==> src/rtl/d2p_read_sequencer_pkg.sv <==
// Shared definitions for the D2P ping-pong buffer read/write controllers.
// Holds the single-bank layer threshold, the word geometry and the read FSM encoding.
package d2p_read_sequencer_pkg;

  // Layers below this value use only bank 0 of the ping-pong buffer.
  localparam int unsigned LAYER_SINGLE_BANK_MAX = 4;

  // Feature elements packed into one RAM word.
  localparam int unsigned WORD_ELEMS = 8;

  typedef enum logic [1:0] {
    IDLE = 2'd0,
    READ = 2'd1,
    DONE = 2'd2
  } seq_state_t;

  function automatic logic is_single_bank(input logic [3:0] layer);
    return layer < 4'(LAYER_SINGLE_BANK_MAX);
  endfunction

endpackage

==> src/rtl/d2p_bank_tracker.sv <==
// Ping-pong bank ownership tracker: write/read bank pointers, per-bank full
// flags and a sticky overflow flag. Shared by the reader and the writer side.
// Ports:
//   clk, rst      - clock, synchronous active-high reset
//   single_bank   - hold both pointers at bank 0
//   wr_done       - writer finished filling bank wr_ptr (1-cycle pulse)
//   rd_release    - reader finished draining bank rd_ptr (1-cycle pulse)
//   wr_ptr/rd_ptr - current write / read bank
//   bank_full     - per-bank full flags
//   overflow      - writer completed a bank that was still full (sticky)
module d2p_bank_tracker (
  input  logic       clk,
  input  logic       rst,
  input  logic       single_bank,
  input  logic       wr_done,
  input  logic       rd_release,
  output logic       wr_ptr,
  output logic       rd_ptr,
  output logic [1:0] bank_full,
  output logic       overflow
);

  logic [1:0] clr_mask;
  logic [1:0] set_mask;
  logic [1:0] full_after_clr;
  logic       conflict;

  // Release is applied before the set, so clear+set of one bank leaves it full without error.
  always_comb begin
    clr_mask       = rd_release ? (2'b01 << rd_ptr) : 2'b00;
    full_after_clr = bank_full & ~clr_mask;
    conflict       = wr_done && full_after_clr[wr_ptr];
    set_mask       = (wr_done && !conflict) ? (2'b01 << wr_ptr) : 2'b00;
  end

  always_ff @(posedge clk) begin
    if (rst) begin
      wr_ptr    <= 1'b0;
      rd_ptr    <= 1'b0;
      bank_full <= 2'b00;
      overflow  <= 1'b0;
    end else begin
      bank_full <= full_after_clr | set_mask;
      if (conflict) overflow <= 1'b1;
      if (single_bank) begin
        wr_ptr <= 1'b0;
        rd_ptr <= 1'b0;
      end else begin
        if (wr_done && !conflict) wr_ptr <= ~wr_ptr;
        if (rd_release)           rd_ptr <= ~rd_ptr;
      end
    end
  end

endmodule

==> src/rtl/d2p_read_sequencer.sv <==
// Read-side controller of the D2P ping-pong feature buffer. Waits for a full
// bank, sweeps it channel by channel into the pointwise 1x1 array, pulses
// point11_done and releases the bank back to the writer.
// Ports:
//   clk, rst          - clock, synchronous active-high reset
//   layer             - current layer; below the threshold only bank 0 is used
//   bank_wr_done      - writer finished a bank (1-cycle pulse)
//   point_ready       - pointwise array accepts a channel this cycle
//   buf_dout          - RAM port-B read data (1-cycle latency)
//   buf_addrb/buf_enb - RAM port-B address and read enable
//   point_channel_sel - channel currently issued
//   point_input       - word presented to the pointwise array
//   point_valid       - point_input holds the word of an earlier issue
//   point11_done      - 1-cycle pulse after the last channel of a bank
//   bank_full         - per-bank full flags (writer back-pressure)
//   overflow          - sticky bank overflow error
module d2p_read_sequencer
  import d2p_read_sequencer_pkg::*;
#(
  parameter int unsigned DATA_WIDTH = 8,
  parameter int unsigned CHANNELS   = 32
) (
  input  logic                                  clk,
  input  logic                                  rst,
  input  logic [3:0]                            layer,
  input  logic                                  bank_wr_done,
  input  logic                                  point_ready,
  input  logic [DATA_WIDTH*WORD_ELEMS-1:0]      buf_dout,
  output logic [$clog2(CHANNELS/WORD_ELEMS):0]  buf_addrb,
  output logic                                  buf_enb,
  output logic [7:0]                            point_channel_sel,
  output logic [DATA_WIDTH*WORD_ELEMS-1:0]      point_input,
  output logic                                  point_valid,
  output logic                                  point11_done,
  output logic [1:0]                            bank_full,
  output logic                                  overflow
);

  localparam int unsigned WORDS   = CHANNELS / WORD_ELEMS;
  localparam int unsigned WIDX    = $clog2(WORDS);
  localparam int unsigned DW      = DATA_WIDTH * WORD_ELEMS;
  localparam logic [7:0]  LAST_CH = 8'(CHANNELS - 1);

  seq_state_t    state_q, state_d;
  logic [7:0]    chan_q, chan_d;
  logic          enb_c;
  logic          release_c;
  logic          done_q;
  logic          single;
  logic          rd_ptr;
  logic          wr_ptr;
  logic          valid_q1, valid_q2;
  logic [DW-1:0] data_q;

  assign single = is_single_bank(layer);

  d2p_bank_tracker u_tracker (
    .clk        (clk),
    .rst        (rst),
    .single_bank(single),
    .wr_done    (bank_wr_done),
    .rd_release (release_c),
    .wr_ptr     (wr_ptr),
    .rd_ptr     (rd_ptr),
    .bank_full  (bank_full),
    .overflow   (overflow)
  );

  // State and channel registers.
  always_ff @(posedge clk) begin
    if (rst) begin
      state_q <= IDLE;
      chan_q  <= 8'd0;
      done_q  <= 1'b0;
    end else begin
      state_q <= state_d;
      chan_q  <= chan_d;
      done_q  <= (state_d == DONE);
    end
  end

  // Next-state, channel advance and RAM read enable.
  always_comb begin
    state_d   = state_q;
    chan_d    = chan_q;
    enb_c     = 1'b0;
    release_c = 1'b0;
    unique case (state_q)
      IDLE: begin
        if (bank_full[rd_ptr]) begin
          state_d = READ;
          chan_d  = 8'd0;
        end
      end
      READ: begin
        if (point_ready) begin
          enb_c = 1'b1;
          if (chan_q == LAST_CH) state_d = DONE;
          else                   chan_d  = chan_q + 8'd1;
        end
      end
      DONE: begin
        release_c = 1'b1;
        chan_d    = 8'd0;
        state_d   = IDLE;
      end
      default: state_d = IDLE;
    endcase
  end

  // Output pipeline; single-bank mode adds one register stage on data and valid.
  always_ff @(posedge clk) begin
    if (rst) begin
      valid_q1 <= 1'b0;
      valid_q2 <= 1'b0;
      data_q   <= '0;
    end else begin
      valid_q1 <= enb_c;
      valid_q2 <= valid_q1;
      if (valid_q1) data_q <= buf_dout;
    end
  end

  assign buf_enb           = enb_c;
  assign buf_addrb         = {rd_ptr, WIDX'(chan_q[7:3])};
  assign point_channel_sel = chan_q;
  assign point11_done      = done_q;
  assign point_valid       = single ? valid_q2 : valid_q1;
  assign point_input       = single ? data_q : buf_dout;

endmodule

==> config.mk <==
export PLATFORM = ihp-sg13g2
export DESIGN_NAME = d2p_read_sequencer
export DESIGN_NICKNAME = d
export VERILOG_FILES = /design/src/rtl/d2p_read_sequencer_pkg.sv /design/src/rtl/d2p_bank_tracker.sv /design/src/rtl/d2p_read_sequencer.sv
export SDC_FILE = /design/constraint.sdc
export NUM_CORES = 1
export LEC_CHECK = 0
export ABC_AREA = 0
export BUFFER_PORTS_ARGS = -buffer_cell sg13g2_buf_2
export CELL_PAD_IN_SITES_DETAIL_PLACEMENT = 1
export CELL_PAD_IN_SITES_GLOBAL_PLACEMENT = 1
export CORE_UTILIZATION = 41
export DETAILED_ROUTE_END_ITERATION = 10
export GPL_TIMING_DRIVEN = 0
export PLACE_DENSITY = 0.85
export SYNTH_ARGS = -nofsm -noshare
export SYNTH_HDL_FRONTEND = slang
export SYNTH_SLANG_ARGS = --single-unit
==> constraint.sdc <==
create_clock -name clk -period 1 [get_ports clk]
set_input_delay 0.1 -clock clk [delete_from_list [all_inputs] [get_ports clk]]
set_output_delay 0.1 -clock clk [all_outputs]
set_load 0.01 [all_outputs]
== Word level (Yosys, flattened, before mapping) ==
Cells that the tools add are included.

* Add/subtract/negate cells: 1
* $mul: 0
* Divide/modulo/power cells: 0
* $lt $le $gt $ge: 3
* Equal/unequal tests: 7
* Shifts and indexed selects: 2
* Multiplexer cells: 19
* Bitwise logic cells: 5
* Reductions and logical operators: 7

{| class="wikitable"
|+ Operators with widths
! operator !! count
|-
| $mux W64 || 1
|-
| $mux W8 || 3
|-
| $pmux W8 S3 || 1
|-
| $mux W2 || 5
|-
| $add A8 B1 Y8 const B || 1
|-
| $eq A8 B5 Y1 const B || 1
|-
| $mux W1 || 8
|-
| $ne A2 B2 Y1 const B || 3
|-
| $eq A2 B2 Y1 const B || 2
|-
| $lt A1 B2 Y1 const B || 2
|-
| $lt A4 B3 Y1 const B || 1
|-
| $pmux W2 S2 || 1
|-
| $reduce_and A4 Y1 || 1
|-
| $shl A1 B1 Y2 const A || 2
|-
| $reduce_bool A3 Y1 || 1
|-
| $and A2 B2 Y2 || 1
|-
| $eq A2 B1 Y1 const B || 1
|-
| $logic_and A1 B1 Y1 || 2
|-
| $logic_not A2 Y1 || 1
|-
| $not A1 Y1 || 2
|-
| $not A2 Y2 || 1
|-
| $or A2 B2 Y2 || 1
|-
| $reduce_or A2 Y1 || 1
|-
| $logic_not A1 Y1 || 1
|}

* Bits in registers: 82
* Latch bits: 0
* Memory bits (writable): 0
* Memory bits (read-only): 0
* Input port bits: 72
* Output and inout port bits: 81
* Memories kept: 0

== Logic depth before layout (Yosys ltp) ==
Gate-level depths: netlist (run 1).

* Depth after elaboration: 12
* Gate-level depth with buffers: 6

== Cells and area by module ==
A second synthesis (run 1) with hierarchy kept.

* Cells, all modules: 461
* Area, all modules: 7905.3 sq um

{| class="wikitable"
|+ By module, submodules not included
! module !! instances !! cells an instance !! area an instance (sq um)
|-
| d2p_read_sequencer || 1 || 434 || 7464.4
|-
| d2p_bank_tracker || 1 || 27 || 440.9
|}

== Worst setup path before layout (run 1) ==
No wires, ideal clock.

* Kind: register to register
* Start: register chan_q[6], in the netlist point_channel_sel[6]
* End: register chan_q[2], in the netlist point_channel_sel[2]
* Arrival: 0.785 ns
* Path slack: 0.081 ns
* Cell stages (with the launch flop): 6
* Period minus slack after synthesis: 0.919 ns
* Path through: dfrbpq_1 > buf_16 > or3_1 > o21ai_1 > a221oi_1 > nor4_2

* Longest elaborated chain between the ends: 3

{| class="wikitable"
|+ Ends and longest elaborated chain
! element !! line !! text
|-
| start: declaration || d2p_read_sequencer.sv:45 || <nowiki>logic [7:0] chan_q, chan_d;</nowiki>
|-
| start signal: assignment || d2p_read_sequencer.sv:77 || <nowiki>chan_q <= chan_d;</nowiki>
|-
| $eq A8 B5 Y1 || d2p_read_sequencer.sv:98 || <nowiki>if (chan_q == LAST_CH) state_d = DONE;</nowiki>
|-
| $ne A2 B2 Y1 (no line) || -- ||
|-
| $reduce_and A4 Y1 (no line) || -- ||
|}

Every way passes these cells.
A chain may end at the register's enable or synchronous reset.

== Worst setup path in the final report (run 1) ==
* Start: register chan_q[5], in the netlist point_channel_sel[5]
* End: register chan_q[2], in the netlist point_channel_sel[2]

The elaborated chain is that of the path after synthesis.

==> impl_metrics.ini, run 1 <==
[die]
dieWidth_microns = 176
io_pins = 153
nWellTaps = 0
initial_utilization = 0.416
core_sq_um = 19700
num_rows = 37
die_h_microns = 176
die-area_sq_um = 31100

[global_routing]
grt_max_degree = 17
grt_pass1_wl_mm = 36.2
antenna_found_initial = 0
grt-ovfl-total = 0
track_usage = 0.104
first_global_vias = 4866

[placed_design]
place.port_buffers = 149
place_inst = 738
gp_congestion = 0.523
place_hpwl_mm = 16.7

[routing]
dr.pass1.iters = 4
metal2Wirelength_mm = 15.0
viasPerCell = 5.43
wl_mm = 24.9
ant_nets = 0
dr_wl_metal4_microns = 350
first_iter_violations = 285
wl_per_cell_microns = 29.5
via_count = 4589
drc = 0
routed-wl-metal3_mm = 9.55

[timing]
hold_viol = 0
fanout_violations = 1
rsz0062_at_grt = true
period_share = 1.02
worst_pin_slew_ns = 0.241
max_slew_margin = 0.904
hold_ws_ns = 0.000719
period_needed_ns = 1.02
slew_violations = 0
worst_slack_ns = -0.0210
clock_skew_ns = 0.00605
tns_ns = -0.0277
setup_viol = 2
max_freq_mhz = 979

[layout]
seqCellArea_sq_um = 3980
antenna_cells = 0
nFillCells = 1248
stdcell_count = 845
drive_gt1_frac = 0.273
nets = 904
multiInputGateArea_sq_um = 3730
synthToLayoutAreaGrowth_pct = 56.2

[power]
p_per_area_nw_per_um2 = 732
totalPowerFinal_mw = 9.36
ir_worst_vdd_uv = 37000
cellLeakagePower_nw = 451

[critical_path]
crit_path_start_kind = flip-flop
endpoint_kind = flip-flop
cp.required_ns = 1.15
crit_family = simple AND/OR/NAND/NOR gates
path_cells = buf_8 > or3_1 > o21ai_1 > a221oi_1 > nor4_2
criticalPathCategory = reg2reg
worst-path-buf-inv = 1
max_stage_delay_ns = 0.19
path_max_fanout = 7
cp_data_arrival_time_ns = 1.17
cp_slowest_cell = dfrbpq_2

[status]
outcome = complete, but fails checks
violations = fanout limit, setup timing

[clocking]
cts_root_buffer = buf_8
cts_htree_levels = 4
cts_buffers = 17
cts_tree = built
clkTransAtPathRegs_ns = 0.03
cts_num_sinks = 81
clk_latency_ns = 0.30
clk_path_buf_depth = 2

[synth]
synth_area_per_cell_sq_um = 17.1
synth_cells = 478
yosysTopAreaCell = dfrbpq_1
synth_seq_area_share = 0.485
synth.top_cells.by_count = 81 x dfrbpq_1, 74 x a21oi_1, 71 x nand2_1, 68 x nand2b_1, 66 x mux2_1
synth_cell_type_count = 31
yosys-top-cells-area = dfrbpq_1 48%, mux2_1 15%, a21oi_1 8.2%
synth_area_sq_um = 8180
ys_ff_latch = 81
yosysWarnings = 1
synth_top_cell_area_share = 0.485
yosys_most_used_dff = dfrbpq_1
synth_most_common_cell = dfrbpq_1

[run]
timing.max_cap.violations = 0

[min_path]
hold_class = in2reg
metal layers:
metal / track usage / vias up / share of wire
Metal5: 0 / - / 0
Metal4: 0 / 0 / 0.014
Metal3: 0.144 / 57 / 0.38
Metal2: 0.287 / 2203 / 0.60
Metal1: - / 2329 / -
through the flow:
step	worst slack, ns	util	cell area (sq um)
2_1_floorplan	0.0808	-	8770
3_3_place_gp	-0.0706	0.514	10100
3_5_place_dp	-0.507	0.526	10300
4_1_cts	-0.00342	0.631	12400
5_1_grt	-0.104	0.650	12800
6_report	-0.0210	0.650	12800
cell families after synthesis:
| logic type | share of synthesized area |
|---|---|
| other cells | 0.000887 |
| flops | 0.485 |
| simple gates | 0.205 |
| mux | 0.146 |
| buf+inv | 0.0625 |
| compound gates | 0.0982 |
| xor+xnor | 0.00177 |
report_power, final:
part | switching, mW | total, mW | internal [mW]
registers | 0.0432 | 4.56 | 4.52
logic | 0.529 | 1.22 | 0.690
clock network | 1.15 | 3.58 | 2.44
cell usage in the layout (no fill, tap or decap), types with 4 or more instances in the layout:
| cell type | synthesis | layout |
|---|---|---|
| dlygate4sd3_1 | 0 | 60 |
| a21oi_1 | 74 | 72 |
| buf_16 | 1 | 26 |
| buf_1 | 15 | 43 |
| buf_2 | 21 | 171 |
| nand3_1 | 5 | 5 |
| mux2_1 | 66 | 65 |
| buf_8 | 4 | 13 |
| inv_1 | 8 | 23 |
| nand2b_1 | 68 | 68 |
| o21ai_1 | 13 | 13 |
| nand3b_1 | 5 | 5 |
| dfrbpq_1 | 81 | 72 |
| nand2_1 | 71 | 70 |
| nand4_1 | 5 | 5 |
| nor2b_1 | 4 | 4 |
| dfrbpq_2 | 0 | 9 |
| and2_1 | 4 | 4 |
| nor2_1 | 7 | 6 |
| tiehi | 1 | 81 |
area by class of cell:
| type | count | share of cell area |
|---|---|---|
| Timing Repair Buffer | 264 | 0.243 |
| Multi-Input combinational cell | 345 | 0.292 |
| Clock inverter | 15 | 0.00639 |
| Buffer | 34 | 0.0392 |
| Sequential cell | 81 | 0.312 |
| Inverter | 8 | 0.00341 |
| Clock buffer | 17 | 0.0586 |
| Tie cell | 81 | 0.0460 |
worst paths after layout:
| path | startpoint | to | slack, ns | depth (start not counted) |
|---|---|---|---|---|
| worst max-delay path | point_channel_sel[5] | point_channel_sel[2] | -0.02 | 5 |
| worst min-delay path | buf_dout[12] | data_q[12] | 0.0007 | 3 |
| worst max register to register | point_channel_sel[5] | point_channel_sel[2] | -0.02 | 5 |
| worst min register to register | data_q[23] | data_q[23] | 0.31 | 2 |
timing repair:
action                                  4_1_cts  5_1_grt
setup buffers                                10       16
pin swaps                                     5       17
endpoints found under the hold margin        58        2
endpoints found under the setup margin      109      103
hold buffers                                 58        2
resized for setup                            43       40
cloned                                        0        0
state kept, by name, summed over array words and instances (netlist names):
name                 count
u_tracker.wr_ptr         1
point_channel_sel        8
u_tracker.rd_ptr         1
valid_q2                 1
u_tracker.bank_full      2
data_q                  64
state_q                  2
u_tracker.overflow       1
valid_q1                 1
worst min-delay path, delay by kind of cell:
| kind | cells | cell delay [ns] |
|---|---|---|
| and+or+nand+nor | 1 | 0.04 |
| buffers and inverters | 1 | 0.06 |
| AOI/OAI and AO/OA | 1 | 0.05 |
Power figures use the tool's default switching activity.
==> run 2: changes to the inputs <==
--- a/config.mk
+++ b/config.mk
@@ -7,11 +7,12 @@
 export LEC_CHECK = 0
 export ABC_AREA = 0
 export BUFFER_PORTS_ARGS = -buffer_cell sg13g2_buf_2
-export CELL_PAD_IN_SITES_DETAIL_PLACEMENT = 1
+export CELL_PAD_IN_SITES_DETAIL_PLACEMENT = 0
 export CELL_PAD_IN_SITES_GLOBAL_PLACEMENT = 1
 export CORE_UTILIZATION = 41
 export DETAILED_ROUTE_END_ITERATION = 10
 export GPL_TIMING_DRIVEN = 0
+export MAX_ROUTING_LAYER = Metal4
 export PLACE_DENSITY = 0.85
 export SYNTH_ARGS = -nofsm -noshare
 export SYNTH_HDL_FRONTEND = slang
==> impl_metrics.ini, run 2 (synthesis results as in run 1) <==
[global_routing]
antenna_found_initial = 0
grt_max_degree = 17
first_global_vias = 4688
track_usage = 0.125
grt-ovfl-total = 0
grt_pass1_wl_mm = 31.8

[placed_design]
place.port_buffers = 149
dp_slack_ns = -0.477
gp_congestion = 0.651
place_inst = 738
place_hpwl_mm = 15.2

[die]
dieWidth_microns = 176
core_sq_um = 19700
die-area_sq_um = 31100
die_h_microns = 176
nWellTaps = 0
io_pins = 153
initial_utilization = 0.416
num_rows = 37

[power]
cellLeakagePower_nw = 543
ir_worst_vdd_uv = 10400
p_per_area_nw_per_um2 = 727

[critical_path]
crit_path_start_kind = primary input
worst-r2r-cell-count = 5
worst-path-buf-inv = 7
endpoint_kind = primary output
cp.depth = 9
path_common_cell = buf_16
max_stage_delay_ns = 0.16
cp.required_ns = 0.90
cp_slowest_cell = mux2_1
path_max_fanout = 8
r2r_setup_slack_ns = 0.04
criticalPathCategory = in2out
crit_family = buffers and inverters
path_cells = buf_2 > nor2_2 > buf_8 > buf_16 > buf_16 > buf_8 > buf_16 > mux2_1 > buf_2
cp_data_arrival_time_ns = 0.86

[timing]
max_slew_margin = 0.913
max_freq_mhz = 1040
period_needed_ns = 0.964
slew_violations = 0
period_share = 0.964
tns_ns = 0
hold_viol = 0
rsz0062_at_grt = true
setup_viol = 0
worst_slack_ns = 0.0362
fanout_violations = 1
clock_skew_ns = 0.00272
worst_pin_slew_ns = 0.219

[layout]
regMostFlops = data_q
seqCellArea_sq_um = 3990
multiInputGateArea_sq_um = 3720
final_cell_mix = 171 x buf_2, 81 x tiehi, 73 x a21oi_1, 71 x nand2_1, 71 x dfrbpq_1
nets = 911
drive_gt1_frac = 0.268
largest_reg_flops = 64
antenna_cells = 0
final_common_cell = buf_2
nFillCells = 957
synthToLayoutAreaGrowth_pct = 55.3
stdcell_count = 852

[clocking]
cts_tree = built
cts_root_buffer = buf_8
clk_latency_ns = 0.30
clkTransAtPathRegs_ns = 0.03
cts_buffers = 17
cts_num_sinks = 81
cts_htree_levels = 4
clk_path_buf_depth = 2

[routing]
wl_per_cell_microns = 24.2
via_count = 4374
routed-wl-metal3_mm = 8.89
ant_nets = 0
drc = 0
first_iter_violations = 183
viasPerCell = 5.13
metal2Wirelength_mm = 11.4
dr.pass1.iters = 4
dr_wl_metal4_microns = 307
wl_mm = 20.6

[run]
timing.max_cap.violations = 0

[min_path]
worstHoldPathCells = 3
hold_class = in2reg

[status]
violations = fanout limit
outcome = complete, but fails checks
-- run 2: cell count changes in the layout (fill, tap and decap cells not counted), sizes merged --
cell | previous run | this run
buf | 255 | 261
dlygate4sd3 | 60 | 61
-- run 2: layout make-up --
type / instances / area share
Sequential cell: 81 / 0.314
Multi-Input combinational cell: 345 / 0.293
Timing Repair Buffer: 269 / 0.240
Clock buffer: 17 / 0.0589
Tie cell: 81 / 0.0462
Buffer: 36 / 0.0384
Clock inverter: 15 / 0.00642
Inverter: 8 / 0.00343
-- run 2: worst register-to-register path: cells and delay by family (launching register included) --
| kind | cells | stage delay (ns) |
|---|---|---|
| and+or+nand+nor | 2 | 0.31 |
| AOI/OAI and AO/OA | 1 | 0.10 |
| DFF | 1 | 0.20 |
| buffers and inverters | 2 | 0.21 |
-- run 2: worst paths after layout --
path	from	end
setup reg to reg	point_channel_sel[0]	point_channel_sel[5]
setup / recovery	layer[2]	point_input[62]
hold reg to reg	data_q[30]	data_q[30]
hold / removal	buf_dout[60]	data_q[60]
-- run 2: repair_timing --
action,4_1_cts,5_1_grt
endpoints found under the hold margin,61,0
hold buffers,61,0
resized for setup,43,29
endpoints found under the setup margin,108,83
pin swaps,5,10
setup buffers,8,21
-- run 2: layer usage --
| layer | GRT usage | up-vias | share of wire |
|---|---|---|---|
| Metal1 | - | 2338 | - |
| Metal2 | 0.232 | 1989 | 0.55 |
| Metal3 | 0.140 | 47 | 0.43 |
| Metal4 | 0 | 0 | 0.015 |
| Metal5 | - | - | 0 |
-- run 2: power breakdown --
group	switching, mW	total, mW	internal (mW)
sequential	0.0383	4.56	4.52
clock	1.11	3.55	2.44
combinational	0.478	1.14	0.658
-- run 2: metrics by stage --
| step | util | total power, mW | hold WS (ns) | instance area (sq um) |
|---|---|---|---|---|
| floorplan | - | 5.08 | 0.206 | 8770 |
| global placement | 0.514 | 5.43 | 0.282 | 10100 |
| detailed placement | 0.526 | 5.47 | 0.286 | 10300 |
| CTS | 0.633 | 9.25 | 0.000280 | 12500 |
| global route | 0.646 | 9.56 | 0.000119 | 12700 |
| finish | 0.646 | 9.24 | 0.00423 | 12700 |
==> run 3: changes to the inputs <==
--- a/config.mk
+++ b/config.mk
@@ -9,11 +9,12 @@
 export BUFFER_PORTS_ARGS = -buffer_cell sg13g2_buf_2
 export CELL_PAD_IN_SITES_DETAIL_PLACEMENT = 0
 export CELL_PAD_IN_SITES_GLOBAL_PLACEMENT = 1
-export CORE_UTILIZATION = 41
+export CORE_UTILIZATION = 37
 export DETAILED_ROUTE_END_ITERATION = 10
 export GPL_TIMING_DRIVEN = 0
 export MAX_ROUTING_LAYER = Metal4
-export PLACE_DENSITY = 0.85
+export PLACE_DENSITY = 0.81
 export SYNTH_ARGS = -nofsm -noshare
 export SYNTH_HDL_FRONTEND = slang
+export SYNTH_HIERARCHICAL = 1
 export SYNTH_SLANG_ARGS = --single-unit
==> constraint.sdc (replaced) <==
create_clock -name clk -period 0.8 [get_ports clk]
set_input_delay 0.08 -clock clk [delete_from_list [all_inputs] [get_ports clk]]
set_output_delay 0.08 -clock clk [all_outputs]
set_load 0.01 [all_outputs]
==> impl_metrics.ini, run 3 <==
[layout]
synthToLayoutAreaGrowth_pct = 82.5
regMostFlops = data_q
nets = 926
largest_reg_flops = 64
nFillCells = 952
drive_gt1_frac = 0.371
final_common_cell = buf_2
final_cell_mix = 157 x buf_2, 81 x tiehi, 72 x dfrbpq_1, 67 x mux2_1
antenna_cells = 0
design_area_sq_um = 14400

[die]
num_rows = 38
die_h_microns = 181
initial_utilization = 0.378
nWellTaps = 0
io_pins = 153
die-area_sq_um = 32800
core_sq_um = 20900
dieWidth_microns = 181

[power]
internal-power_mw = 9.67
clkPwrFrac = 0.380
p_per_area_nw_per_um2 = 815
p_switching_mw = 2.09
cellLeakagePower_nw = 566
switching_share = 0.178
ir_worst_vdd_uv = 20600
combinationalPowerShare = 0.139
p_seq_frac = 0.481

[routing]
drc = 0
viasPerCell = 5.20
wl_mm = 23.2
dr_wl_metal4_microns = 513
via_count = 4511
routed-wl-metal3_mm = 9.29
first_iter_violations = 229
metal2Wirelength_mm = 13.4
ant_nets = 0
wl_per_cell_microns = 26.7
dr.pass1.iters = 5

[synth]
yosysTopAreaCell = dfrbpq_1
synth_top_cell_area_share = 0.502
yosys-top-cells-area = dfrbpq_1 50%, mux2_1 15%, a21oi_1 8.1%
synth_most_common_cell = dfrbpq_1
yosys_most_used_dff = dfrbpq_1
synth_cells = 461
yosysWarnings = 4
synth_area_per_cell_sq_um = 17.1
synth_area_sq_um = 7910
synth_cell_type_count = 27
synth_seq_area_share = 0.502
synth.top_cells.by_count = 81 x dfrbpq_1, 72 x nand2_1, 71 x a21oi_1, 67 x mux2_1, 66 x nand2b_1
ys_ff_latch = 81

[global_routing]
grt_max_degree = 17
grt_pass1_wl_mm = 33.0
track_usage = 0.122
grt-ovfl-total = 0
first_global_vias = 4702
antenna_found_initial = 0

[critical_path]
max_stage_delay_ns = 0.19
worst-path-buf-inv = 6
cp_slowest_cell = dfrbpq_2
r2r-end = point_channel_sel[4]
crit_path_start_kind = flip-flop
worst-r2r-cell-count = 10
criticalPathCategory = reg2reg
endpoint_kind = flip-flop
r2r_setup_slack_ns = -0.27
path_max_fanout = 2
cp.required_ns = 0.97
r2r-start = point_channel_sel[3]
cp_data_arrival_time_ns = 1.24
path_cells = buf_8 > nand4_1 > buf_1 > buf_1 > buf_1 > buf_1 > buf_1 > nor2_2 > o21ai_1 > a21oi_2
path_common_cell = buf_1
crit_family = buffers and inverters

[timing]
rsz0062_at_grt = true
max_slew_margin = 0.900
worst_pin_slew_ns = 0.252
worst_slack_ns = -0.272
period_needed_ns = 1.07
period_share = 1.34
slew_violations = 0
setup_viol = 129
fanout_violations = 1
hold_ws_ns = 0.0370
hold_viol = 0
max_freq_mhz = 933
clock_skew_ns = 0.00322

[run]
timing.max_cap.violations = 0

[clocking]
clk_path_buf_depth = 2
cts_tree = built
clk_latency_ns = 0.29
cts_htree_levels = 4
cts_num_sinks = 81
cts_root_buffer = buf_8
clkTransAtPathRegs_ns = 0.03
cts_buffers = 17

[placed_design]
place.port_buffers = 150
dp_slack_ns = -0.641
place_hpwl_mm = 15.0
gp_congestion = 0.682
postPlaceCellArea_sq_um = 10100

[min_path]
holdPathEnd = state_q[0]
hold_class = in2reg
hold_start = point_ready
worstHoldPathCells = 3

[status]
outcome = complete, but fails checks
violations = fanout limit, setup timing
-- run 3: metal layers --
layer   share of wire  up-vias  GRT usage
Metal1              -     2347          -
Metal2           0.58     2071      0.233
Metal3           0.40       93      0.130
Metal4          0.022        0          0
Metal5              0        -          -
-- run 3: cell families (layout without fill, tap and decap cells) --
kind of cell	count (synthesis)	count (layout)	share of synthesized area
AO/OA/AOI/OAI	85	85	0.101
AND/OR/NAND/NOR	177	177	0.192
flip-flops	81	81	0.502
buffers and inverters	49	376	0.0498
multiplexers	67	67	0.154
other	2	81	0.00184
-- run 3: stage by stage --
stage	setup TNS, ns	utilization	power, mW	cells
finish	-11.08	0.691	11.8	867
global route	-17.38	0.691	12.1	867
CTS	-9.36	0.636	11.6	850
detailed placement	-54.34	0.483	6.66	720
global placement	-29.13	0.472	6.62	690
floorplan	-1.23	-	6.20	540
-- run 3: repair_timing --
action	in CTS	in global routing
endpoints found under the setup margin	139	147
setup buffers	38	28
hold buffers	65	0
hold endpoints to repair	66	0
gates resized for setup	138	123
pin swaps	11	55
-- run 3: how the worst max path moves through the flow --
stage,startpoint,to,slack (ns),cells after the start
2_1_floorplan,point_channel_sel[0],point_channel_sel[1],-0.18,6
3_3_place_gp,rst,data_q[18],-0.35,5
5_1_grt,point_channel_sel[3],point_channel_sel[2],-0.38,6
6_report,point_channel_sel[3],point_channel_sel[4],-0.27,10
4_1_cts,valid_q1,point_valid,-0.29,6
3_5_place_dp,layer[3],point_input[52],-0.64,8
-- run 3: power by group through the flow --
stage	logic [mW]	clock network, mW	registers, mW
floorplan	0.509	0	5.69
CTS	1.41	4.51	5.65
global placement	0.925	0	5.69
detailed placement	0.964	0	5.70
finish	1.64	4.47	5.65
global route	1.74	4.71	5.66
-- run 3: worst reg2reg max path, stage by stage, from the launching register on --
cell,delay (ns)
dfrbpq_2,0.19
buf_8,0.07
nand4_1,0.15
buf_1,0.11
buf_1,0.06
buf_1,0.07
buf_1,0.06
buf_1,0.07
nor2_2,0.05
o21ai_1,0.07
a21oi_2,0.06
-- run 3: final cells by class --
type	count	area [sq um]	area share
timing repair buffer	301	4270	0.296
sequential	81	3980	0.276
multi-input combinational	329	3850	0.267
buffer	34	846	0.0586
clock buffer	17	749	0.0519
tie	81	588	0.0407
clock inverter	15	81.6	0.00566
inverter	9	54.4	0.00377
